The PDK used here is ASAP7 with modified .lib files: the timing, capacitance and power values were changed, while the .lef, .gds and wire RC files are unchanged. All results below are for the modified .lib, and differ from what the original PDK gives.

## config.mk

```make
export PLATFORM = asap7
export DESIGN_NAME = dram_line_cache_flat
export DESIGN_NICKNAME = d
export VERILOG_FILES = /design/src/rtl/dram_line_cache_if.sv /design/src/rtl/dram_line_cache.sv /design/src/flat_wrapper.sv
export SDC_FILE = /design/constraint.sdc
export NUM_CORES = 1
export LEC_CHECK = 0
export BC_NLDM_LIB_FILES = /design/modified/asap7sc7p5t_AO_RVT_FF_nldm_211120.lib /design/modified/asap7sc7p5t_INVBUF_RVT_FF_nldm_220122.lib /design/modified/asap7sc7p5t_OA_RVT_FF_nldm_211120.lib /design/modified/asap7sc7p5t_SIMPLE_RVT_FF_nldm_211120.lib /design/modified/asap7sc7p5t_SEQ_RVT_FF_nldm_220123.lib
export BUFFER_PORTS_ARGS = -buffer_cell BUFx4_ASAP7_75t_R
export CAP_MARGIN = 40
export CORE_ASPECT_RATIO = 1.2
export CORE_UTILIZATION = 38
export CORNER = BC
export DETAILED_ROUTE_END_ITERATION = 8
export GPL_TIMING_DRIVEN = 1
export PLACE_DENSITY = 0.59
export SLEW_MARGIN = 20
export SYNTH_ARGS = -nofsm -noshare
export SYNTH_HDL_FRONTEND = slang
export SYNTH_SLANG_ARGS = --single-unit
```

## constraint.sdc

```tcl
# times in ps, capacitances in fF
create_clock -name clk -period 430 [get_ports clk]
set_input_delay 43 -clock clk [delete_from_list [all_inputs] [get_ports clk]]
set_output_delay 43 -clock clk [all_outputs]
set_load 2 [all_outputs]
```

## src/rtl/dram_line_cache_if.sv

```systemverilog
// Single-word request/response bus shared by the OS side and the DRAM bridge
// side of dram_line_cache.
//   master : drives in_valid (1-cycle pulse), addr, r_wb (1=read), data_w;
//            receives out_valid (1-cycle completion pulse) and data_r.
//   slave  : the opposite direction.
interface dram_line_cache_if #(
    parameter int ADDR_W = 8,
    parameter int DATA_W = 64
);
    logic              in_valid;
    logic [ADDR_W-1:0] addr;
    logic              r_wb;
    logic [DATA_W-1:0] data_w;
    logic              out_valid;
    logic [DATA_W-1:0] data_r;

    modport master (
        output in_valid, addr, r_wb, data_w,
        input  out_valid, data_r
    );

    modport slave (
        input  in_valid, addr, r_wb, data_w,
        output out_valid, data_r
    );
endinterface

```

## src/rtl/dram_line_cache.sv

```systemverilog
// Direct-mapped, write-through, write-allocate single-word cache between the
// OS controller and the DRAM bridge.
//   clk      : system clock, rising edge
//   rst_n    : asynchronous active-low reset
//   os_flush : one-cycle pulse, invalidates every line (honoured in IDLE only)
//   os_bus   : OS-side request bus (slave); read hits answer one cycle later
//   c_bus    : bridge-side bus (master); read misses and all writes go here
// hit_cnt is a saturating read-hit counter kept for hierarchical inspection.
module dram_line_cache #(
    parameter int ADDR_W = 8,
    parameter int DATA_W = 64,
    parameter int IDX_W  = 3
) (
    input  logic              clk,
    input  logic              rst_n,
    input  logic              os_flush,
    dram_line_cache_if.slave  os_bus,
    dram_line_cache_if.master c_bus
);
    localparam int LINES = 1 << IDX_W;
    localparam int TAG_W = ADDR_W - IDX_W;

    typedef enum logic [2:0] {
        IDLE,
        HIT_RESP,
        RD_ISSUE,
        RD_WAIT,
        WR_ISSUE,
        WR_WAIT,
        RESP
    } state_e;

    state_e state_q, state_d;

    logic [ADDR_W-1:0] addr_q,    addr_d;
    logic              r_wb_q,    r_wb_d;
    logic [DATA_W-1:0] wdata_q,   wdata_d;
    logic [DATA_W-1:0] resp_q,    resp_d;
    logic [LINES-1:0]  valid_q,   valid_d;
    logic [15:0]       hit_cnt,   hit_cnt_d;

    logic [DATA_W-1:0] data_ram [LINES];
    logic [TAG_W-1:0]  tag_ram  [LINES];

    logic              fill_en;
    logic [DATA_W-1:0] fill_data;

    logic [IDX_W-1:0]  req_idx;
    logic [TAG_W-1:0]  req_tag;
    logic              req_hit;
    logic [IDX_W-1:0]  lat_idx;

    logic              os_out_valid;
    logic [DATA_W-1:0] os_data_r;
    logic              c_in_valid;
    logic [ADDR_W-1:0] c_addr;
    logic              c_r_wb;
    logic [DATA_W-1:0] c_data_w;

    assign req_idx = os_bus.addr[IDX_W-1:0];
    assign req_tag = os_bus.addr[ADDR_W-1:IDX_W];
    assign req_hit = valid_q[req_idx] && (tag_ram[req_idx] == req_tag);
    assign lat_idx = addr_q[IDX_W-1:0];

    assign os_bus.out_valid = os_out_valid;
    assign os_bus.data_r    = os_data_r;
    assign c_bus.in_valid   = c_in_valid;
    assign c_bus.addr       = c_addr;
    assign c_bus.r_wb       = c_r_wb;
    assign c_bus.data_w     = c_data_w;

    always_comb begin
        state_d      = state_q;
        addr_d       = addr_q;
        r_wb_d       = r_wb_q;
        wdata_d      = wdata_q;
        resp_d       = resp_q;
        valid_d      = valid_q;
        hit_cnt_d    = hit_cnt;
        fill_en      = 1'b0;
        fill_data    = '0;
        os_out_valid = 1'b0;
        os_data_r    = '0;
        c_in_valid   = 1'b0;
        c_addr       = '0;
        c_r_wb       = 1'b0;
        c_data_w     = '0;

        unique case (state_q)
            IDLE: begin
                if (os_flush) begin
                    valid_d   = '0;
                    hit_cnt_d = '0;
                end
                if (os_bus.in_valid) begin
                    addr_d  = os_bus.addr;
                    r_wb_d  = os_bus.r_wb;
                    wdata_d = os_bus.data_w;
                    if (!os_bus.r_wb) begin
                        state_d = WR_ISSUE;
                    end else if (req_hit && !os_flush) begin
                        // The line cannot change before HIT_RESP, so the hit
                        // data is captured now and replayed from resp_q.
                        state_d = HIT_RESP;
                        resp_d  = data_ram[req_idx];
                        if (hit_cnt != '1) begin
                            hit_cnt_d = hit_cnt + 16'd1;
                        end
                    end else begin
                        // A same-cycle flush invalidates first, so this misses.
                        state_d = RD_ISSUE;
                    end
                end
            end
            HIT_RESP, RESP: begin
                os_out_valid = 1'b1;
                os_data_r    = resp_q;
                state_d      = IDLE;
            end
            RD_ISSUE: begin
                c_in_valid = 1'b1;
                c_r_wb     = 1'b1;
                c_addr     = addr_q;
                state_d    = RD_WAIT;
            end
            RD_WAIT: begin
                if (c_bus.out_valid) begin
                    fill_en          = 1'b1;
                    fill_data        = c_bus.data_r;
                    resp_d           = c_bus.data_r;
                    valid_d[lat_idx] = 1'b1;
                    state_d          = RESP;
                end
            end
            WR_ISSUE: begin
                c_in_valid = 1'b1;
                c_addr     = addr_q;
                c_data_w   = wdata_q;
                state_d    = WR_WAIT;
            end
            WR_WAIT: begin
                // Line is allocated only once the bridge confirms the write.
                if (c_bus.out_valid) begin
                    fill_en          = 1'b1;
                    fill_data        = wdata_q;
                    resp_d           = '0;
                    valid_d[lat_idx] = 1'b1;
                    state_d          = RESP;
                end
            end
            default: state_d = IDLE;
        endcase
    end

    always_ff @(posedge clk or negedge rst_n) begin
        if (!rst_n) begin
            state_q <= IDLE;
            addr_q  <= '0;
            r_wb_q  <= 1'b0;
            wdata_q <= '0;
            resp_q  <= '0;
            valid_q <= '0;
            hit_cnt <= '0;
        end else begin
            state_q <= state_d;
            addr_q  <= addr_d;
            r_wb_q  <= r_wb_d;
            wdata_q <= wdata_d;
            resp_q  <= resp_d;
            valid_q <= valid_d;
            hit_cnt <= hit_cnt_d;
        end
    end

    // Tag/data storage carries no reset; valid_q alone qualifies it.
    always_ff @(posedge clk) begin
        if (fill_en) begin
            data_ram[lat_idx] <= fill_data;
            tag_ram[lat_idx]  <= addr_q[ADDR_W-1:IDX_W];
        end
    end

endmodule

```

## src/flat_wrapper.sv

```systemverilog
// flat-port wrapper written by rule: the top's interface ports become plain ports
module dram_line_cache_flat 
#(
    parameter int ADDR_W = 8,
    parameter int DATA_W = 64,
    parameter int IDX_W  = 3
)
  (clk, rst_n, os_flush, os_bus_in_valid, os_bus_addr, os_bus_r_wb, os_bus_data_w, os_bus_out_valid, os_bus_data_r, c_bus_in_valid, c_bus_addr, c_bus_r_wb, c_bus_data_w, c_bus_out_valid, c_bus_data_r);
  dram_line_cache_if #(.ADDR_W(ADDR_W), .DATA_W(DATA_W)) os_bus_i ();
  dram_line_cache_if #(.ADDR_W(ADDR_W), .DATA_W(DATA_W)) c_bus_i ();
  input  logic clk;
  input  logic rst_n;
  input  logic os_flush;
  input wire logic [$bits(os_bus_i.in_valid)-1:0] os_bus_in_valid;
  input wire logic [$bits(os_bus_i.addr)-1:0] os_bus_addr;
  input wire logic [$bits(os_bus_i.r_wb)-1:0] os_bus_r_wb;
  input wire logic [$bits(os_bus_i.data_w)-1:0] os_bus_data_w;
  output wire logic [$bits(os_bus_i.out_valid)-1:0] os_bus_out_valid;
  output wire logic [$bits(os_bus_i.data_r)-1:0] os_bus_data_r;
  output wire logic [$bits(c_bus_i.in_valid)-1:0] c_bus_in_valid;
  output wire logic [$bits(c_bus_i.addr)-1:0] c_bus_addr;
  output wire logic [$bits(c_bus_i.r_wb)-1:0] c_bus_r_wb;
  output wire logic [$bits(c_bus_i.data_w)-1:0] c_bus_data_w;
  input wire logic [$bits(c_bus_i.out_valid)-1:0] c_bus_out_valid;
  input wire logic [$bits(c_bus_i.data_r)-1:0] c_bus_data_r;
  assign os_bus_i.in_valid = os_bus_in_valid;
  assign os_bus_i.addr = os_bus_addr;
  assign os_bus_i.r_wb = os_bus_r_wb;
  assign os_bus_i.data_w = os_bus_data_w;
  assign os_bus_out_valid = os_bus_i.out_valid;
  assign os_bus_data_r = os_bus_i.data_r;
  assign c_bus_in_valid = c_bus_i.in_valid;
  assign c_bus_addr = c_bus_i.addr;
  assign c_bus_r_wb = c_bus_i.r_wb;
  assign c_bus_data_w = c_bus_i.data_w;
  assign c_bus_i.out_valid = c_bus_out_valid;
  assign c_bus_i.data_r = c_bus_data_r;
  dram_line_cache #(.ADDR_W(ADDR_W), .DATA_W(DATA_W), .IDX_W(IDX_W)) u_core (.clk(clk), .rst_n(rst_n), .os_flush(os_flush), .os_bus(os_bus_i), .c_bus(c_bus_i));
endmodule
```

## asap7_excerpts/config.mk

```make
# Excerpt of asap7/config.mk
# The design's config.mk overrides what is set with ?=.
export DONT_USE_CELLS          = *x1p*_ASAP7* *xp*_ASAP7*
export DONT_USE_CELLS          += SDF* ICG*
export MIN_ROUTING_LAYER       ?= M2
export MIN_CLK_ROUTING_LAYER   ?= M4
export MAX_ROUTING_LAYER       ?= M7
```

## asap7_excerpts/tech.lef

```lef
# Excerpt of asap7/lef/asap7_tech_1x_201209.lef
LAYER M1
  TYPE ROUTING ;
  DIRECTION VERTICAL ;
  PITCH 0.036 ;
  WIDTH 0.018 ;
END M1
LAYER M2
  TYPE ROUTING ;
  DIRECTION HORIZONTAL ;
  WIDTH 0.018 ;
  PITCH 0.045 0.036 ;
END M2
LAYER M3
  TYPE ROUTING ;
  DIRECTION VERTICAL ;
  PITCH 0.036 ;
  WIDTH 0.018 ;
END M3
LAYER M4
  TYPE ROUTING ;
  DIRECTION HORIZONTAL ;
  PITCH 0.048 ;
  WIDTH 0.024 ;
END M4
LAYER M5
  TYPE ROUTING ;
  DIRECTION VERTICAL ;
  PITCH 0.048 ;
  WIDTH 0.024 ;
END M5
LAYER M6
  TYPE ROUTING ;
  DIRECTION HORIZONTAL ;
  PITCH 0.064 ;
  WIDTH 0.032 ;
END M6
LAYER M7
  TYPE ROUTING ;
  DIRECTION VERTICAL ;
  PITCH 0.064 ;
  WIDTH 0.032 ;
  TYPE ROUTING ;
  DIRECTION VERTICAL ;
END M7
# Excerpt of asap7/lef/asap7sc7p5t_28_R_1x_220121a.lef
SITE asap7sc7p5t
  CLASS CORE ;
  SIZE 0.054 BY 0.270 ;
END asap7sc7p5t
```

## asap7_excerpts/setRC.tcl

```tcl
# Excerpt of asap7/setRC.tcl
# Resistance in kohm and capacitance in fF, per um of wire. Final timing uses extracted values instead.
set_layer_rc -layer M2 -resistance 4.62311E-02 -capacitance 1.84542E-01
set_layer_rc -layer M3 -resistance 3.63251E-02 -capacitance 1.53955E-01
set_layer_rc -layer M4 -resistance 2.03083E-02 -capacitance 1.89434E-01
set_layer_rc -layer M5 -resistance 1.93005E-02 -capacitance 1.71593E-01
set_layer_rc -layer M6 -resistance 1.18619E-02 -capacitance 1.76146E-01
set_layer_rc -layer M7 -resistance 1.25311E-02 -capacitance 1.47030E-01
set_wire_rc -signal -resistance 3.23151E-02 -capacitance 1.73323E-01
set_wire_rc -clock -resistance 5.13971E-02 -capacitance 1.44549E-01
```

## asap7_excerpts/modified/cells.lib

```liberty
/* Modified .lib (not the original ASAP7 values) */
/* Excerpt of the modified library that the flow read. Cells: for some kinds of gate, the type with
   the most instances after synthesis of run 1. Some cells of the worst setup path after synthesis
   of run 1 are included. Delay tables are given for some arcs of that path, cut to the rows and
   columns near its slews and loads. Where several tables fit an arc's edges, the slowest sets its
   delay; tables that set no delay on this path are left out. Further tables are examples, with
   their first few index points only. Units and nominal conditions, the same in each file, are given
   once. Other cells, attributes and tables are omitted. */
/* /design/modified/asap7sc7p5t_AO_RVT_FF_nldm_211120.lib (modified) */
library (asap7sc7p5t_AO_RVT_FF_nldm_211120) {
  delay_model : table_lookup;
  capacitive_load_unit (1,ff);
  leakage_power_unit : "1pW";
  time_unit : "1ps";
  voltage_unit : "1V";
  nom_voltage : 0.77;
  lu_table_template (delay_template_7x7_x1) {
    variable_1 : input_net_transition;
    variable_2 : total_output_net_capacitance;
  }
  cell (AO21x1_ASAP7_75t_R) {
    area : 0.08748;
    leakage_power () {
      value : 198.477;
    }
    pin (Y) {
      direction : output;
      function : "(A1 * A2) + (B)";
      max_capacitance : 46.08;
    }
    pin (A1) {
      direction : input;
      capacitance : 0.632408;
    }
    pin (A2) {
      direction : input;
      capacitance : 0.646856;
    }
    pin (B) {
      direction : input;
      capacitance : 0.647152;
    }
  }
  cell (AO31x2_ASAP7_75t_R) {
    area : 0.23328;
    pin (Y) {
      direction : output;
      function : "(A1 * A2 * A3) + (B)";
      max_capacitance : 92.16;
      timing () {
        related_pin : "A2";
        timing_sense : positive_unate;
        timing_type : combinational;
        cell_rise (delay_template_7x7_x1) {
          index_1 ("40, 80");
          index_2 ("1.44, 2.88");
          values ( \
            "38.596, 43.2788", \
            "45.9086, 50.665" \
          );
        }
      }
    }
    pin (A1) {
      direction : input;
      capacitance : 1.26134;
    }
    pin (A2) {
      direction : input;
      capacitance : 1.18082;
    }
    pin (A3) {
      direction : input;
      capacitance : 1.17055;
    }
    pin (B) {
      direction : input;
      capacitance : 1.01589;
    }
  }
  cell (AOI21x1_ASAP7_75t_R) {
    area : 0.11664;
    pin (Y) {
      direction : output;
      function : "(!A1 * !B) + (!A2 * !B)";
      max_capacitance : 23.04;
      timing () {
        related_pin : "B";
        timing_sense : negative_unate;
        timing_type : combinational;
        when : "(A1 * !A2)";
        cell_rise (delay_template_7x7_x1) {
          index_1 ("10, 20");
          index_2 ("2.88, 5.76");
          values ( \
            "26.458, 39.7354", \
            "32.1872, 45.5243" \
          );
        }
      }
    }
    pin (A1) {
      direction : input;
      capacitance : 1.26459;
    }
    pin (A2) {
      direction : input;
      capacitance : 1.11157;
    }
    pin (B) {
      direction : input;
      capacitance : 1.26645;
    }
  }
}
/* /design/modified/asap7sc7p5t_INVBUF_RVT_FF_nldm_220122.lib (modified) */
library (asap7sc7p5t_INVBUF_RVT_FF_nldm_211120) {
  lu_table_template (delay_template_7x7_x1) {
    variable_1 : input_net_transition;
    variable_2 : total_output_net_capacitance;
  }
  cell (BUFx2_ASAP7_75t_R) {
    area : 0.0729;
    leakage_power () {
      value : 110.463;
    }
    pin (Y) {
      direction : output;
      function : "A";
      max_capacitance : 92.16;
    }
    pin (A) {
      direction : input;
      capacitance : 0.55396;
    }
  }
  cell (BUFx3_ASAP7_75t_R) {
    area : 0.08748;
    pin (Y) {
      direction : output;
      function : "A";
      max_capacitance : 92.16;
      timing () {
        related_pin : "A";
        timing_sense : positive_unate;
        timing_type : combinational;
        cell_rise (delay_template_7x7_x1) {
          index_1 ("10, 20, 40, 80");
          index_2 ("2.88, 5.76, 11.52, 23.04");
          values ( \
            "23.6442, 28.263, 36.7544, 53.2088", \
            "27.992, 32.631, 41.0536, 57.5134", \
            "33.8056, 38.4968, 47.067, 63.4539", \
            "41.3726, 46.1902, 54.7931, 71.2784" \
          );
        }
      }
    }
    pin (A) {
      direction : input;
      capacitance : 0.665772;
    }
  }
  cell (BUFx6f_ASAP7_75t_R) {
    area : 0.1458;
    pin (Y) {
      direction : output;
      function : "A";
      max_capacitance : 184.32;
      timing () {
        related_pin : "A";
        timing_sense : positive_unate;
        timing_type : combinational;
        cell_rise (delay_template_7x7_x1) {
          index_1 ("5, 10, 20, 40");
          index_2 ("5.76, 11.52");
          values ( \
            "20.6053, 25.3053", \
            "23.1125, 27.7717", \
            "27.2002, 31.8795", \
            "32.8339, 37.6306" \
          );
        }
      }
    }
    pin (A) {
      direction : input;
      capacitance : 1.27983;
    }
  }
  cell (INVx1_ASAP7_75t_R) {
    area : 0.04374;
    leakage_power () {
      value : 53.4906;
    }
    pin (Y) {
      direction : output;
      function : "!A";
      max_capacitance : 46.08;
      timing () {
        related_pin : "A";
        timing_sense : negative_unate;
        timing_type : combinational;
        cell_rise (delay_template_7x7_x1) {
          index_1 ("5, 10, 20");
          index_2 ("0.72, 1.44");
          values ( \
            "8.90614, 12.2926", \
            "11.4406, 15.1763", \
            "15.0274, 19.9895" \
          );
        }
      }
    }
    pin (A) {
      direction : input;
      capacitance : 0.587996;
    }
  }
}
/* /design/modified/asap7sc7p5t_OA_RVT_FF_nldm_211120.lib (modified) */
library (asap7sc7p5t_OA_RVT_FF_nldm_211120) {
  lu_table_template (delay_template_7x7_x1) {
    variable_1 : input_net_transition;
    variable_2 : total_output_net_capacitance;
  }
  power_lut_template (power_template_7x7_x1) {
    variable_1 : input_transition_time;
    variable_2 : total_output_net_capacitance;
  }
  cell (OA211x2_ASAP7_75t_R) {
    area : 0.11664;
    pin (Y) {
      direction : output;
      function : "(A1 * B * C) + (A2 * B * C)";
      max_capacitance : 92.16;
      timing () {
        related_pin : "C";
        timing_sense : positive_unate;
        timing_type : combinational;
        when : "(A1 * A2 * B)";
        cell_fall (delay_template_7x7_x1) {
          index_1 ("10, 20, 40");
          index_2 ("1.44, 2.88");
          values ( \
            "38.1319, 42.0124", \
            "42.4952, 46.3823", \
            "51.9312, 55.8209" \
          );
        }
      }
    }
    pin (A1) {
      direction : input;
      capacitance : 0.514108;
    }
    pin (A2) {
      direction : input;
      capacitance : 0.541898;
    }
    pin (B) {
      direction : input;
      capacitance : 0.415166;
    }
    pin (C) {
      direction : input;
      capacitance : 0.424898;
    }
  }
  cell (OA21x2_ASAP7_75t_R) {
    area : 0.10206;
    leakage_power () {
      value : 183.509;
    }
    pin (Y) {
      direction : output;
      function : "(A1 * B) + (A2 * B)";
      max_capacitance : 92.16;
      internal_power () {
        related_pin : "B";
        when : "(!A1 * A2)";
        rise_power (power_template_7x7_x1) {
          index_1 ("5, 10, 20");
          index_2 ("1.44, 2.88");
          values ( \
            "0.311751, 0.326178", \
            "0.30328, 0.316749", \
            "0.296451, 0.30609" \
          );
        }
      }
    }
    pin (A1) {
      direction : input;
      capacitance : 0.587439;
    }
    pin (A2) {
      direction : input;
      capacitance : 0.616065;
    }
    pin (B) {
      direction : input;
      capacitance : 0.604505;
    }
  }
}
/* /design/modified/asap7sc7p5t_SIMPLE_RVT_FF_nldm_211120.lib (modified) */
library (asap7sc7p5t_SIMPLE_RVT_FF_nldm_250407) {
  lu_table_template (delay_template_7x7) {
    variable_1 : input_net_transition;
    variable_2 : total_output_net_capacitance;
  }
  power_lut_template (power_template_7x7) {
    variable_1 : input_transition_time;
    variable_2 : total_output_net_capacitance;
  }
  cell (AND3x1_ASAP7_75t_R) {
    area : 0.08748;
    cell_leakage_power : 127.675;
    leakage_power () {
      value : 127.675;
    }
    pin (Y) {
      direction : output;
      function : "(A * B * C)";
      max_capacitance : 46.08;
    }
    pin (A) {
      direction : input;
      capacitance : 0.666388;
    }
    pin (B) {
      direction : input;
      capacitance : 0.624696;
    }
    pin (C) {
      direction : input;
      capacitance : 0.658325;
    }
  }
  cell (AND4x1_ASAP7_75t_R) {
    area : 0.10206;
    pin (Y) {
      direction : output;
      function : "(A * B * C * D)";
      max_capacitance : 46.08;
      timing () {
        related_pin : "C";
        timing_sense : positive_unate;
        timing_type : combinational;
        cell_rise (delay_template_7x7) {
          index_1 ("10, 20");
          index_2 ("0.72, 1.44, 2.88");
          values ( \
            "21.3204, 24.122, 28.8105", \
            "22.7139, 25.5083, 30.1933" \
          );
        }
      }
    }
    pin (A) {
      direction : input;
      capacitance : 0.670742;
    }
    pin (B) {
      direction : input;
      capacitance : 0.626136;
    }
    pin (C) {
      direction : input;
      capacitance : 0.624353;
    }
    pin (D) {
      direction : input;
      capacitance : 0.642657;
    }
  }
  cell (NAND2x1_ASAP7_75t_R) {
    area : 0.08748;
    cell_leakage_power : 129.25;
    leakage_power () {
      value : 129.25;
    }
    pin (Y) {
      direction : output;
      function : "(!A) + (!B)";
      max_capacitance : 46.08;
      timing () {
        related_pin : "B";
        timing_sense : negative_unate;
        timing_type : combinational;
        cell_fall (delay_template_7x7) {
          index_1 ("10, 20");
          index_2 ("0.72, 1.44");
          values ( \
            "8.38971, 10.8632", \
            "10.1607, 13.4442" \
          );
        }
      }
      internal_power () {
        related_pin : "B";
        rise_power (power_template_7x7) {
          index_1 ("5, 10, 20");
          index_2 ("0.72, 1.44");
          values ( \
            "0.297841, 0.325636", \
            "0.271648, 0.295764", \
            "0.262389, 0.276815" \
          );
        }
      }
    }
    pin (A) {
      direction : input;
      capacitance : 0.949502;
    }
    pin (B) {
      direction : input;
      capacitance : 0.950884;
    }
  }
  cell (NOR2x1_ASAP7_75t_R) {
    area : 0.08748;
    cell_leakage_power : 66.057;
    leakage_power () {
      value : 66.057;
    }
    pin (Y) {
      direction : output;
      function : "(!A * !B)";
      max_capacitance : 46.08;
      timing () {
        related_pin : "A";
        timing_sense : negative_unate;
        timing_type : combinational;
        cell_rise (delay_template_7x7) {
          index_1 ("5, 10");
          index_2 ("0.72, 1.44");
          values ( \
            "7.68816, 9.82867", \
            "9.06912, 11.278" \
          );
        }
      }
    }
    pin (A) {
      direction : input;
      capacitance : 1.22017;
    }
    pin (B) {
      direction : input;
      capacitance : 1.23669;
    }
  }
  cell (OR2x2_ASAP7_75t_R) {
    area : 0.08748;
    cell_leakage_power : 129.227;
    leakage_power () {
      value : 129.227;
    }
    pin (Y) {
      direction : output;
      function : "(A) + (B)";
      max_capacitance : 92.16;
      timing () {
        related_pin : "A";
        timing_sense : positive_unate;
        timing_type : combinational;
        cell_rise (delay_template_7x7) {
          index_1 ("5, 10, 20");
          index_2 ("1.44, 2.88, 5.76");
          values ( \
            "15.9977, 18.6357, 23.286", \
            "17.7457, 20.3768, 25.0358", \
            "21.0402, 23.6712, 28.3179" \
          );
        }
      }
    }
    pin (A) {
      direction : input;
      capacitance : 0.516707;
    }
    pin (B) {
      direction : input;
      capacitance : 0.514838;
    }
  }
  cell (TIEHIx1_ASAP7_75t_R) {
    area : 0.04374;
    cell_leakage_power : 1.01187;
    leakage_power () {
      value : 1.01187;
    }
    pin (H) {
      direction : output;
      function : "1";
    }
  }
  cell (XNOR2x1_ASAP7_75t_R) {
    area : 0.17496;
    cell_leakage_power : 209.402;
    leakage_power () {
      value : 209.402;
    }
    pin (Y) {
      direction : output;
      function : "(A * B) + (!A * !B)";
      max_capacitance : 46.08;
      timing () {
        related_pin : "A";
        timing_sense : non_unate;
        timing_type : combinational;
        cell_rise (delay_template_7x7) {
          index_1 ("5, 10");
          index_2 ("0.72, 1.44");
          values ( \
            "12.8252, 16.2521", \
            "15.5381, 18.9004" \
          );
        }
      }
    }
    pin (A) {
      direction : input;
      capacitance : 1.86615;
    }
    pin (B) {
      direction : input;
      capacitance : 1.88616;
    }
  }
}
/* /design/modified/asap7sc7p5t_SEQ_RVT_FF_nldm_220123.lib (modified) */
library (asap7sc7p5t_SEQ_RVT_FF_nldm_220123) {
  lu_table_template (delay_template_7x7) {
    variable_1 : input_net_transition;
    variable_2 : total_output_net_capacitance;
  }
  power_lut_template (passive_power_template_7x1) {
    variable_1 : input_transition_time;
  }
  cell (DFFHQNx1_ASAP7_75t_R) {
    area : 0.2916;
    leakage_power () {
      value : 358.661;
    }
    pin (QN) {
      direction : output;
      function : "IQN";
      max_capacitance : 46.08;
      timing () {
        related_pin : "CLK";
        timing_sense : non_unate;
        timing_type : rising_edge;
        cell_rise (delay_template_7x7) {
          index_1 ("5, 10");
          index_2 ("0.72, 1.44, 2.88");
          values ( \
            "47.932, 52.6624, 60.3967", \
            "50.1655, 54.8394, 62.5825" \
          );
        }
      }
    }
    pin (CLK) {
      direction : input;
      capacitance : 0.54811;
      internal_power () {
        when : "(!D * !QN)";
        fall_power (passive_power_template_7x1) {
          index_1 ("5, 10");
          values ( \
            "0.627747, 0.62268" \
          );
        }
      }
    }
    pin (D) {
      direction : input;
      capacitance : 0.652417;
    }
    ff (IQN,IQNN) {
      clocked_on : "CLK";
      next_state : "!D";
    }
  }
}
```

The following results are with the modified .lib, not the original.
# Cells and area after synthesis of run 1, for the excerpt's cell types
[synth_cell_usage] cell_type="NAND2x1" n=811 total_area_um2=70.946
[synth_cell_usage] cell_type="OA21x2" n=618 total_area_um2=63.073
[synth_cell_usage] cell_type="DFFHQNx1" n=552 total_area_um2=160.963
[synth_cell_usage] cell_type="BUFx2" n=327 total_area_um2=23.838
[synth_cell_usage] cell_type="AO21x1" n=298 total_area_um2=26.069
[synth_cell_usage] cell_type="INVx1" n=290 total_area_um2=12.685
[synth_cell_usage] cell_type="OA211x2" n=267 total_area_um2=31.143
[synth_cell_usage] cell_type="NOR2x1" n=216 total_area_um2=18.896
[synth_cell_usage] cell_type="OR2x2" n=69 total_area_um2=6.036
[synth_cell_usage] cell_type="AO31x2" n=65 total_area_um2=15.163
[synth_cell_usage] cell_type="AOI21x1" n=15 total_area_um2=1.750
[synth_cell_usage] cell_type="BUFx3" n=15 total_area_um2=1.312
[synth_cell_usage] cell_type="AND3x1" n=8 total_area_um2=0.700
[synth_cell_usage] cell_type="BUFx6f" n=7 total_area_um2=1.021
[synth_cell_usage] cell_type="XNOR2x1" n=1 total_area_um2=0.175
[synth_cell_usage] cell_type="AND4x1" n=1 total_area_um2=0.102
[synth_cell_usage] cell_type="TIEHIx1" n=1 total_area_um2=0.044
[synth_cell_usage] cell_type="types not in the excerpt (19)" n=383 total_area_um2=86.007
[synth_cell_usage] cell_type="all cells" n=3944 total_area_um2=519.923

# Cell delays on the worst setup path before layout of run 1
# OpenSTA, ideal clock, no wires.
[synth_launch] path_type="input -> register" input_arrival_ps=43.0
[synth_path_arcs] cell_type="BUFx6f" pins="A -> Y" edge_in_out="rise -> rise" input_slew_ps=0.0 fanout=9 load_fF=10.17 arc_delay_ps=21.7 out_arrival_ps=64.7
[synth_path_arcs] cell_type="BUFx6f" pins="A -> Y" edge_in_out="rise -> rise" input_slew_ps=21.6 fanout=10 load_fF=8.04 arc_delay_ps=29.5 out_arrival_ps=94.2
[synth_path_arcs] cell_type="NAND2x1" pins="B -> Y" edge_in_out="rise -> fall" input_slew_ps=18.8 fanout=1 load_fF=0.42 arc_delay_ps=8.6 out_arrival_ps=102.9
[synth_path_arcs] cell_type="OA211x2" pins="C -> Y" edge_in_out="fall -> fall" input_slew_ps=10.7 fanout=1 load_fF=1.26 arc_delay_ps=37.9 out_arrival_ps=140.8
[synth_path_arcs] cell_type="AOI21x1" pins="B -> Y" edge_in_out="fall -> rise" input_slew_ps=14.4 fanout=3 load_fF=2.93 arc_delay_ps=29.2 out_arrival_ps=170.0
[synth_path_arcs] cell_type="AO21x1" pins="A2 -> Y" edge_in_out="rise -> rise" input_slew_ps=42.0 fanout=1 load_fF=0.62 arc_delay_ps=33.3 out_arrival_ps=203.3
[synth_path_arcs] cell_type="AND4x1" pins="C -> Y" edge_in_out="rise -> rise" input_slew_ps=14.5 fanout=1 load_fF=0.55 arc_delay_ps=21.3 out_arrival_ps=224.6
[synth_path_arcs] cell_type="BUFx2" pins="A -> Y" edge_in_out="rise -> rise" input_slew_ps=9.2 fanout=3 load_fF=1.77 arc_delay_ps=23.4 out_arrival_ps=248.1
[synth_path_arcs] cell_type="BUFx3" pins="A -> Y" edge_in_out="rise -> rise" input_slew_ps=13.7 fanout=10 load_fF=9.75 arc_delay_ps=35.7 out_arrival_ps=283.8
[synth_path_arcs] cell_type="BUFx3" pins="A -> Y" edge_in_out="rise -> rise" input_slew_ps=36.1 fanout=10 load_fF=11.81 arc_delay_ps=46.3 out_arrival_ps=330.1
[synth_path_arcs] cell_type="AO31x2" pins="A2 -> Y" edge_in_out="rise -> rise" input_slew_ps=43.2 fanout=1 load_fF=0.42 arc_delay_ps=35.9 out_arrival_ps=366.0
[synth_path_arcs] cell_type="OA211x2" pins="C -> Y" edge_in_out="rise -> rise" input_slew_ps=13.1 fanout=1 load_fF=0.65 arc_delay_ps=26.3 out_arrival_ps=392.3
[synth_path_end] arrival_ps=392.3 required_ps=408.6 path_slack_ps=16.3

The following results are with the modified .lib, not the original.
==> results.cfg, run 1 <==
[route]
wire_per_inst_um = 2.784
via_count = 38440
first_pass_iters = 4
routed_wl_um = 13850
drc = 0
drtAntennaViolNets = 0
vias_per_cell = 7.727
drt-initial-drc-count = 745

[place]
io_buffers = 280
post-dp-hpwl_um = 8540
preCtsSetupSlack_ps = -3.170
dpl-instance-area_sq_um = 558.9
dp.cells = 4549
gp_congestion = 0.5502

[grt]
overflow = 0
grt_pass1_vias = 34380
grt_first_pass_wirelength_um = 20220
grt.total_usage = 0.1061
grt_max_degree = 76

[sta]
rsz0062_at_grt = true
setup_viol = 109
slew_viol_final = 0
hold_violations = 0
fin_crit_ps = 449.4
clock_skew_ps = 11.46
tightest_slew_ps = 226.4
setup_slack_ps = -19.40
max_freq_ghz = 2.225
maxSlewHeadroom = 0.2926
finalSetupTns_ps = -1080
period_share = 1.045

[hold_path]
whs_endpoint = u_core.resp_q[39]$_DFFE_PN0P_
min_path_type = input port to register
whs_path_depth = 4
min_from = c_bus_data_r[39]

[floorplanning]
die_w_um = 35.77
num_rows = 149
dieArea_sq_um = 1521
die_h_um = 42.52
start_util = 0.3835
io_pins = 281
core-area_sq_um = 1356

[synth]
synthDistinctLibCells = 36
syn_inst = 3944
syn_avg_cell_area_sq_um = 0.1318
yosysWarningCount = 1
synth_area_sq_um = 519.9
async_flop_share = 0.2103
ys_ff_latch = 699
yosysSeqAreaShare = 0.4168
ys.flop_type = DFFHQNx1

[critical_path]
worst_ep_arrival_time_ps = 406
rr_worst_depth = 9
critPathKind = register to output port
r2r-end = u_core.resp_q[13]$_DFFE_PN0P_
crit_fanout = 6
r2r_start = u_core.state_q[2]$_DFFE_PN0P_
startpoint_type = register
rrSetupSlack_ps = 5
worstPathRequired_ps = 387
crit_path_end_kind = output port

[run_status]
outcome = finished with violations
violations = negative setup slack

[cells_and_area]
area_growth_pct = 17.98
finalInstanceArea_sq_um = 613.4
num-fill-cells = 6849
multi_input_area_sq_um = 269.1
final_nets = 4715
stdcell_count = 4975
drive_above_1_share = 0.4311
regArea_sq_um = 216.7
num_antenna_cells = 0

[power]
p_per_area_nw_per_um2 = 23130
vdd_drop_max_mv = 6.025
p_leak_nw = 668.4

[job]
drv_cap = 0

[clocking]
cts_tree = done
clock_latency_ps = 125
clk_pin_slew_ps = 25
clock_path_buffers = 3
cts_inserted_buffers = 40
cts.sinks = 699
root_buffer = BUFx8
htreeDepth = 2
-- power breakdown --
group          switching [mW]  total, mW  leakage [nW]  internal, mW
Clock                   0.939       1.89          19.0         0.950
Sequential               1.07       5.14           236          4.07
Combinational            2.66       7.16           414          4.50
-- stage by stage --
stage / util / power (mW) / hold WS (ps)
floorplan: - / 10.82 / 19.00
global route: 0.4525 / 14.65 / 0.04441
global placement: 0.4123 / 11.77 / 57.98
CTS: 0.4470 / 14.05 / 0.03032
detailed placement: 0.4123 / 11.79 / 57.92
finish: 0.4525 / 14.19 / 8.859
-- worst max-delay path by stage --
stage,depth (start not counted),start,end
2_1_floorplan,12,os_bus_addr[1],u_core.resp_q[32]$_DFFE_PN0P_
3_3_place_gp,10,os_bus_addr[1],u_core.resp_q[54]$_DFFE_PN0P_
3_5_place_dp,10,os_bus_addr[1],u_core.resp_q[53]$_DFFE_PN0P_
4_1_cts,7,u_core.state_q[1]$_DFFE_PN0P_,os_bus_data_r[49]
5_1_grt,8,u_core.state_q[1]$_DFFE_PN0P_,os_bus_data_r[2]
6_report,8,u_core.state_q[1]$_DFFE_PN0P_,os_bus_data_r[12]
-- critical path, stage by stage, from the launching register on --
cell         delay (ps)
DFFASRHQNx1          69
INVx2                17
BUFx6f               29
OR3x2                32
AND2x6               24
BUFx4f               34
BUFx12f              27
NOR2x1               10
BUFx4                34
-- metal layers --
metal  global-route usage  up-vias  wire length [um]
M6                      0        0                 0
M3                 0.2164     1917              6653
M1                      -    14390                 -
M5                0.01209        0               212
M2                 0.2701    21920              5886
M4                0.01652      216              1098
M7                      0        -                 0
-- layout by cell type (no fill, tap or decap), drive strengths merged, types with 13 or more instances in the layout --
master	netlist	final
NAND2	811	811
OA211	267	267
DFFASRHQN	147	147
OA21	618	618
AO31	65	65
AO21	298	298
BUF	349	839
NOR2	216	216
INV	291	308
DFFHQN	552	552
TIEHI	1	147
OAI21	69	69
OR2	69	69
OR3	12	13
AO221	64	64
AOI21	15	15
AO22	65	65
-- state kept, by name (all words and copies together) (netlist names) --
| name | count |
|---|---|
| u_core.state_q | 3 |
| u_core.resp_q | 64 |
| u_core.addr_q | 8 |
| u_core.wdata_q | 64 |
| u_core.data_ram | 512 |
| u_core.valid_q | 8 |
| u_core.tag_ram | 40 |
-- layout make-up --
cell class,count,share of cell area
clock inverter,20,0.003756
timing repair buffer,788,0.1328
tap,373,0.01773
sequential,699,0.3533
tie,147,0.01048
inverter,291,0.02108
multi-input combinational,2606,0.4388
clock buffer,51,0.02206
-- synth_stat cells (15+ instances only) --
library cell / n / area share
OA21x2: 618 / 0.12
AO31x2: 65 / 0.029
AOI21x1: 15 / 0.0034
AO21x1: 298 / 0.050
AO22x1: 65 / 0.016
INVx1: 290 / 0.024
DFFASRHQNx1: 147 / 0.11
OAI21x1: 69 / 0.015
BUFx2: 327 / 0.046
OA211x2: 267 / 0.060
NOR2x1: 216 / 0.036
BUFx3: 15 / 0.0025
OR2x2: 69 / 0.012
NAND2x1: 811 / 0.14
DFFHQNx1: 552 / 0.31
AO221x1: 64 / 0.018
-- kinds of logic after synthesis --
kind of cell    after synthesis  share of synthesized area
xor+xnor                      2                  0.0006450
buf+inv                     640                    0.07490
compound gates             1473                     0.3174
simple gates               1129                     0.1902
other cells                   1                 0.00008413
flops                       699                     0.4168
-- repair_timing --
action                                  in CTS  in global routing
hold buffers                               327                  0
endpoints found under the setup margin     125                162
endpoints found under the hold margin      345                  0
cloned                                       5                  5
setup buffers                               13                  5
pin swaps                                    2                  2
Note: power is estimated with default switching activity, not from simulation.
==> inputs of run 2 (changes only) <==
--- a/config.mk
+++ b/config.mk
@@ -12,8 +12,8 @@
 export CORE_UTILIZATION = 38
 export CORNER = BC
 export DETAILED_ROUTE_END_ITERATION = 8
-export GPL_TIMING_DRIVEN = 1
-export PLACE_DENSITY = 0.59
+export GPL_TIMING_DRIVEN = 0
+export PLACE_DENSITY = 0.61
 export SLEW_MARGIN = 20
 export SYNTH_ARGS = -nofsm -noshare
 export SYNTH_HDL_FRONTEND = slang
==> constraint.sdc (replaced) <==
# times in ps, capacitances in fF
create_clock -name clk -period 370 [get_ports clk]
set_input_delay 37 -clock clk [delete_from_list [all_inputs] [get_ports clk]]
set_output_delay 37 -clock clk [all_outputs]
set_load 2 [all_outputs]
The following results are with the modified .lib, not the original.
==> results.cfg, run 2 (synthesis results as in run 1) <==
[place]
gp_congestion = 0.5901
post-dp-hpwl_um = 11640
dpl-instance-area_sq_um = 567.6
io_buffers = 279
preCtsSetupSlack_ps = -153.4

[critical_path]
startpoint_type = register
worst_ep_arrival_time_ps = 423
cp.depth = 8
worstPathRequired_ps = 333
crit_path_max_incr_delay_ps = 63
cp_num_buf_inv = 6
crit_top_cell = BUFx12f
rrSetupSlack_ps = -59
r2r_start = u_core.tag_ram[4][2]$_DFFE_PP_
r2r-end = u_core.resp_q[29]$_DFFE_PN0P_
crit_slowest_cell = DFFASRHQNx1
critPathKind = register to output port
crit_start = u_core.state_q[1]$_DFFE_PN0P_
worstSetupEndpoint = c_bus_data_w[50]
crit_path_end_kind = output port
crit_family = buffers and inverters
crit_fanout = 10
path_cells = BUFx6f, INVx6, OR3x2, BUFx12f, BUFx12f, BUFx12f, NOR2x1, BUFx6f
rr_worst_depth = 11

[power]
p_seq_frac = 0.350
pwr-share-comb = 0.518
power.switching_mw = 5.737
p_int_mw = 11.34
p_clk_frac = 0.132
switching_share = 0.3360
p_leak_nw = 736.7
p_per_area_nw_per_um2 = 26120
vdd_drop_max_mv = 7.078

[cells_and_area]
final_common_cell = NAND2x1
num_antenna_cells = 0
finalInstanceArea_sq_um = 653.6
top_register = u_core.data_ram
largest_reg_flops = 512
drive_above_1_share = 0.4896
final_util = 0.4821
area_growth_pct = 25.70
largestRegisters = u_core.data_ram: 512 flops, u_core.resp_q: 64 flops, u_core.wdata_q: 64 flops
final_nets = 5068
final_cell_mix = NAND2x1, OA21x2, BUFx2, DFFHQNx1, AO21x1

[floorplanning]
dieArea_sq_um = 1521
start_util = 0.3835
die_h_um = 42.52
io_pins = 281
die_w_um = 35.77
num_rows = 149
core-area_sq_um = 1356

[sta]
period_share = 1.244
max_freq_ghz = 2.172
hold_violations = 0
tightest_slew_ps = 194.7
finalSetupTns_ps = -12956
fin_crit_ps = 460.4
setup_slack_ps = -90.43
clock_skew_ps = 11.71
slew_viol_final = 0
maxSlewHeadroom = 0.3916
rsz0062_at_grt = true
setup_viol = 313

[run_status]
outcome = finished with violations
violations = negative setup slack

[clocking]
cts_tree = done
cts_inserted_buffers = 41
clock_path_buffers = 3
clock_latency_ps = 128
cts.sinks = 699
htreeDepth = 2
root_buffer = BUFx8
clk_pin_slew_ps = 25

[route]
dr_wl_m3_um = 8565
first_pass_iters = 6
wl_m2_um = 6423
drc = 0
via_count = 41600
drt-initial-drc-count = 884
vias_per_cell = 7.808
wire_per_inst_um = 3.222
routed_wl_um = 17170
drtAntennaViolNets = 0
m4WireLength_um = 1758

[grt]
grt_pass1_vias = 35910
overflow = 0
grt.total_usage = 0.1291
grt_first_pass_wirelength_um = 23420
grt_max_degree = 52

[hold_path]
min_path_type = input port to register

[job]
drv_cap = 0
[run 2: cell count changes in the layout (fill, tap and decap cells not counted), sizes merged]
cell     previous run  this run
NAND2             811       812
CKINVDC             3         2
AND2                8         7
INV               308       311
OR3                13        12
BUF               839      1191
[run 2: worst min-delay path by stage]
stage	start	cells after the start	end
after floorplan	rst_n	0	u_core.addr_q[0]$_DFFE_PN0P_
after global placement	u_core.data_ram[4][29]$_DFFE_PP_	2	u_core.data_ram[4][29]$_DFFE_PP_
after detailed placement	rst_n	1	u_core.wdata_q[38]$_DFFE_PN0P_
after CTS	c_bus_data_r[12]	4	u_core.resp_q[12]$_DFFE_PN0P_
after global routing	c_bus_data_r[30]	4	u_core.data_ram[2][30]$_DFFE_PP_
final	c_bus_data_r[20]	4	u_core.data_ram[1][20]$_DFFE_PP_
[run 2: final cells by class]
type	count	area [sq um]
Tie cell	147	6.430
Sequential cell	699	216.7
Clock buffer	50	13.69
Timing Repair Buffer	805	80.32
Fill cell	6747	702.0
Buffer	336	38.40
Inverter	291	12.96
Multi-Input combinational cell	2605	271.8
Tap cell	373	10.88
Clock inverter	22	2.347
[run 2: what timing repair did]
item / 4_1_cts / 5_1_grt
setup buffers: 15 / 54
endpoints found under the hold margin: 723 / 65
hold buffers: 404 / 17
pin swaps: 7 / 73
cloned: 10 / 27
endpoints found under the setup margin: 836 / 825
[run 2: worst reg2reg max path, delay by kind of cell, from the launching register on]
kind,cells,stage delay [ps]
flip-flops,1,65
AO/OA/AOI/OAI,5,158
AND/OR/NAND/NOR,2,43
buffers and inverters,4,140
[run 2: through the flow]
| step | hold WS (ps) | total power [mW] | instances |
|---|---|---|---|
| 2_1_floorplan | 13.00 | 12.60 | 4090 |
| 3_3_place_gp | 62.55 | 13.78 | 4742 |
| 3_5_place_dp | 50.44 | 13.81 | 4744 |
| 4_1_cts | 0.1555 | 16.52 | 5243 |
| 5_1_grt | -0.001998 | 17.55 | 5328 |
| 6_report | 5.144 | 17.07 | 5328 |
[run 2: metal layers]
layer / GRT usage / part of all wire / vias up
M7: 0.0001090 / 0.00012 / -
M6: 0.0006123 / 0.0011 / 4
M5: 0.02002 / 0.023 / 10
M4: 0.03771 / 0.10 / 317
M3: 0.2734 / 0.50 / 2523
M2: 0.2943 / 0.37 / 23660
M1: - / - / 15090
[run 2: power groups by stage]
stage                     Combinational [mW]  Clock [mW]  Sequential [mW]
final                                   8.85        2.26             5.97
after floorplan                         6.74           0             5.86
after detailed placement                7.82           0             5.98
after global placement                  7.79           0             5.99
after CTS                               8.34        2.26             5.92
after global routing                    9.14        2.34             6.06
==> inputs of run 3 (changes only) <==
--- a/config.mk
+++ b/config.mk
@@ -14,6 +14,7 @@
 export DETAILED_ROUTE_END_ITERATION = 8
 export GPL_TIMING_DRIVEN = 0
 export PLACE_DENSITY = 0.61
+export REMOVE_ABC_BUFFERS = 1
 export SLEW_MARGIN = 20
 export SYNTH_ARGS = -nofsm -noshare
 export SYNTH_HDL_FRONTEND = slang
The following results are with the modified .lib, not the original.
==> results.cfg, run 3 (synthesis results as in run 1) <==
[grt]
grt.total_usage = 0.1197
grt_pass1_vias = 35850
grt_first_pass_wirelength_um = 22190
overflow = 0
grt_max_degree = 91

[critical_path]
startpoint_type = input port
crit_slowest_cell = OA211x2
crit_fanout = 90
worst_ep_arrival_time_ps = 616
crit_family = buffers and inverters
crit_path_end_kind = register
cp_num_buf_inv = 9
crit_path_max_incr_delay_ps = 66
crit_top_cell = BUFx6f
path_cells = BUFx12, BUFx16f, OA211x2, AOI21x1, AO31x2, AOI221x1, BUFx3, BUFx6f, BUFx6f, BUFx6f, BUFx6f, BUFx12f, BUFx12f, AO31x2, OA211x2
critPathKind = input port to register
worstPathRequired_ps = 482
rrSetupSlack_ps = -112

[sta]
clock_skew_ps = 13.50
holdWs_ps = 4.648
hold_violations = 0
maxSlewHeadroom = 0.1192
fin_crit_ps = 503.6
setup_slack_ps = -133.6
tightest_slew_ps = 281.9
max_freq_ghz = 1.986
period_share = 1.361
slew_viol_final = 0
rsz0062_at_grt = true
setup_viol = 804

[cells_and_area]
largestRegisters = u_core.data_ram: 512 flops, u_core.resp_q: 64 flops, u_core.wdata_q: 64 flops
final_util = 0.5219
largest_reg_flops = 512
final_cell_mix = OA21x2, DFFHQNx1, NAND2x1, BUFx2, AO21x1
final_common_cell = OA21x2
finalInstanceArea_sq_um = 707.5
area_growth_pct = 36.08
final_nets = 5120
top_register = u_core.data_ram
drive_above_1_share = 0.5441
num_antenna_cells = 0

[clocking]
cts_inserted_buffers = 40
clock_latency_ps = 126
cts.sinks = 699
clock_path_buffers = 3
cts_tree = done
htreeDepth = 2
root_buffer = BUFx8
clk_pin_slew_ps = 28

[place]
dpl-instance-area_sq_um = 572.2
preCtsSetupSlack_ps = -404.0
post-dp-hpwl_um = 8111
io_buffers = 280
gp_congestion = 0.5308

[power]
pwr-share-comb = 0.540
p_seq_frac = 0.336
p_leak_nw = 872.5
switching_share = 0.3321
p_int_mw = 12.26
vdd_drop_max_mv = 7.309
power_mw = 18.35
power.switching_mw = 6.094
p_clk_frac = 0.125
p_per_area_nw_per_um2 = 25940

[route]
drc = 0
drtAntennaViolNets = 0
drt-initial-drc-count = 791
vias_per_cell = 7.943
routed_wl_um = 17380
via_count = 42740
wire_per_inst_um = 3.229
first_pass_iters = 7

[hold_path]
min_path_type = input port to register

[job]
drv_cap = 0

[floorplanning]
num_rows = 149
io_pins = 281
die_h_um = 42.52
dieArea_sq_um = 1521
die_w_um = 35.77
start_util = 0.3835
core-area_sq_um = 1356

[run_status]
outcome = finished with violations
violations = negative setup slack
run 3: cell count changes in the layout (fill, tap and decap cells not counted), sizes merged, moves of 2 or more:
cell,previous run,this run
AND2,7,11
AND3,8,11
OR3,12,18
INV,311,313
BUF,1191,1227
run 3: tightest hold or removal path: stages:
cell and delay (ps):
BUFx2 17, BUFx4 30, AO22x2 40, OA21x2 27
run 3: through the flow:
stage | cells | setup TNS, ps
floorplan | 3741 | -414002
global placement | 4394 | -777905
detailed placement | 4519 | -114478
CTS | 5183 | -48549
global route | 5381 | -59875
finish | 5381 | -56147
run 3: power groups by stage:
| stage | combinational (mW) | clock, mW | sequential (mW) |
|---|---|---|---|
| floorplan | 7.22 | 0 | 5.87 |
| global placement | 8.30 | 0 | 5.92 |
| detailed placement | 7.88 | 0 | 5.98 |
| CTS | 8.98 | 2.29 | 6.05 |
| global route | 10.2 | 2.37 | 6.26 |
| finish | 9.90 | 2.28 | 6.17 |
run 3: repair_timing:
action / in CTS / in global routing
setup buffers: 108 / 148
pin swaps: 24 / 50
hold buffers: 409 / 2
gates cloned: 78 / 62
hold endpoints to repair: 661 / 2
resized for setup: 528 / 541
endpoints found under the setup margin: 793 / 802
run 3: area by class of cell:
| type | instances | area [sq um] |
|---|---|---|
| inverters | 291 | 13.75 |
| repair buffers | 1177 | 153.6 |
| clock inverters | 22 | 1.910 |
| tie cells | 147 | 6.430 |
| repair inverters | 2 | 0.2333 |
| well taps | 373 | 10.88 |
| flip-flops and latches | 699 | 216.7 |
| multi-input cells | 2620 | 289.9 |
| clock buffers | 50 | 14.10 |
| fillers | 6456 | 648.1 |
run 3: worst paths after layout:
path | startpoint | endpoint | cells after the start
worst max register to register | u_core.state_q[1]$_DFFE_PN0P_ | u_core.data_ram[3][42]$_DFFE_PP_ | 12
worst min-delay path | c_bus_data_r[20] | u_core.data_ram[6][20]$_DFFE_PP_ | 4
worst min register to register | u_core.valid_q[1]$_DFFE_PN0P_ | u_core.valid_q[1]$_DFFE_PN0P_ | 1
min in group asynchronous | rst_n | u_core.wdata_q[13]$_DFFE_PN0P_ | 5
worst max-delay path | os_bus_addr[1] | u_core.resp_q[40]$_DFFE_PN0P_ | 15
max in group asynchronous | rst_n | u_core.resp_q[40]$_DFFE_PN0P_ | 6
run 3: layer usage:
| layer | global-route usage | share of wire | wire [um] |
|---|---|---|---|
| M4 | 0.02295 | 0.11 | 1920 |
| M3 | 0.2420 | 0.48 | 8364 |
| M6 | 0 | 0.00017 | 3 |
| M7 | 0 | 0 | 0 |
| M5 | 0.01441 | 0.019 | 328 |
| M2 | 0.3027 | 0.39 | 6757 |
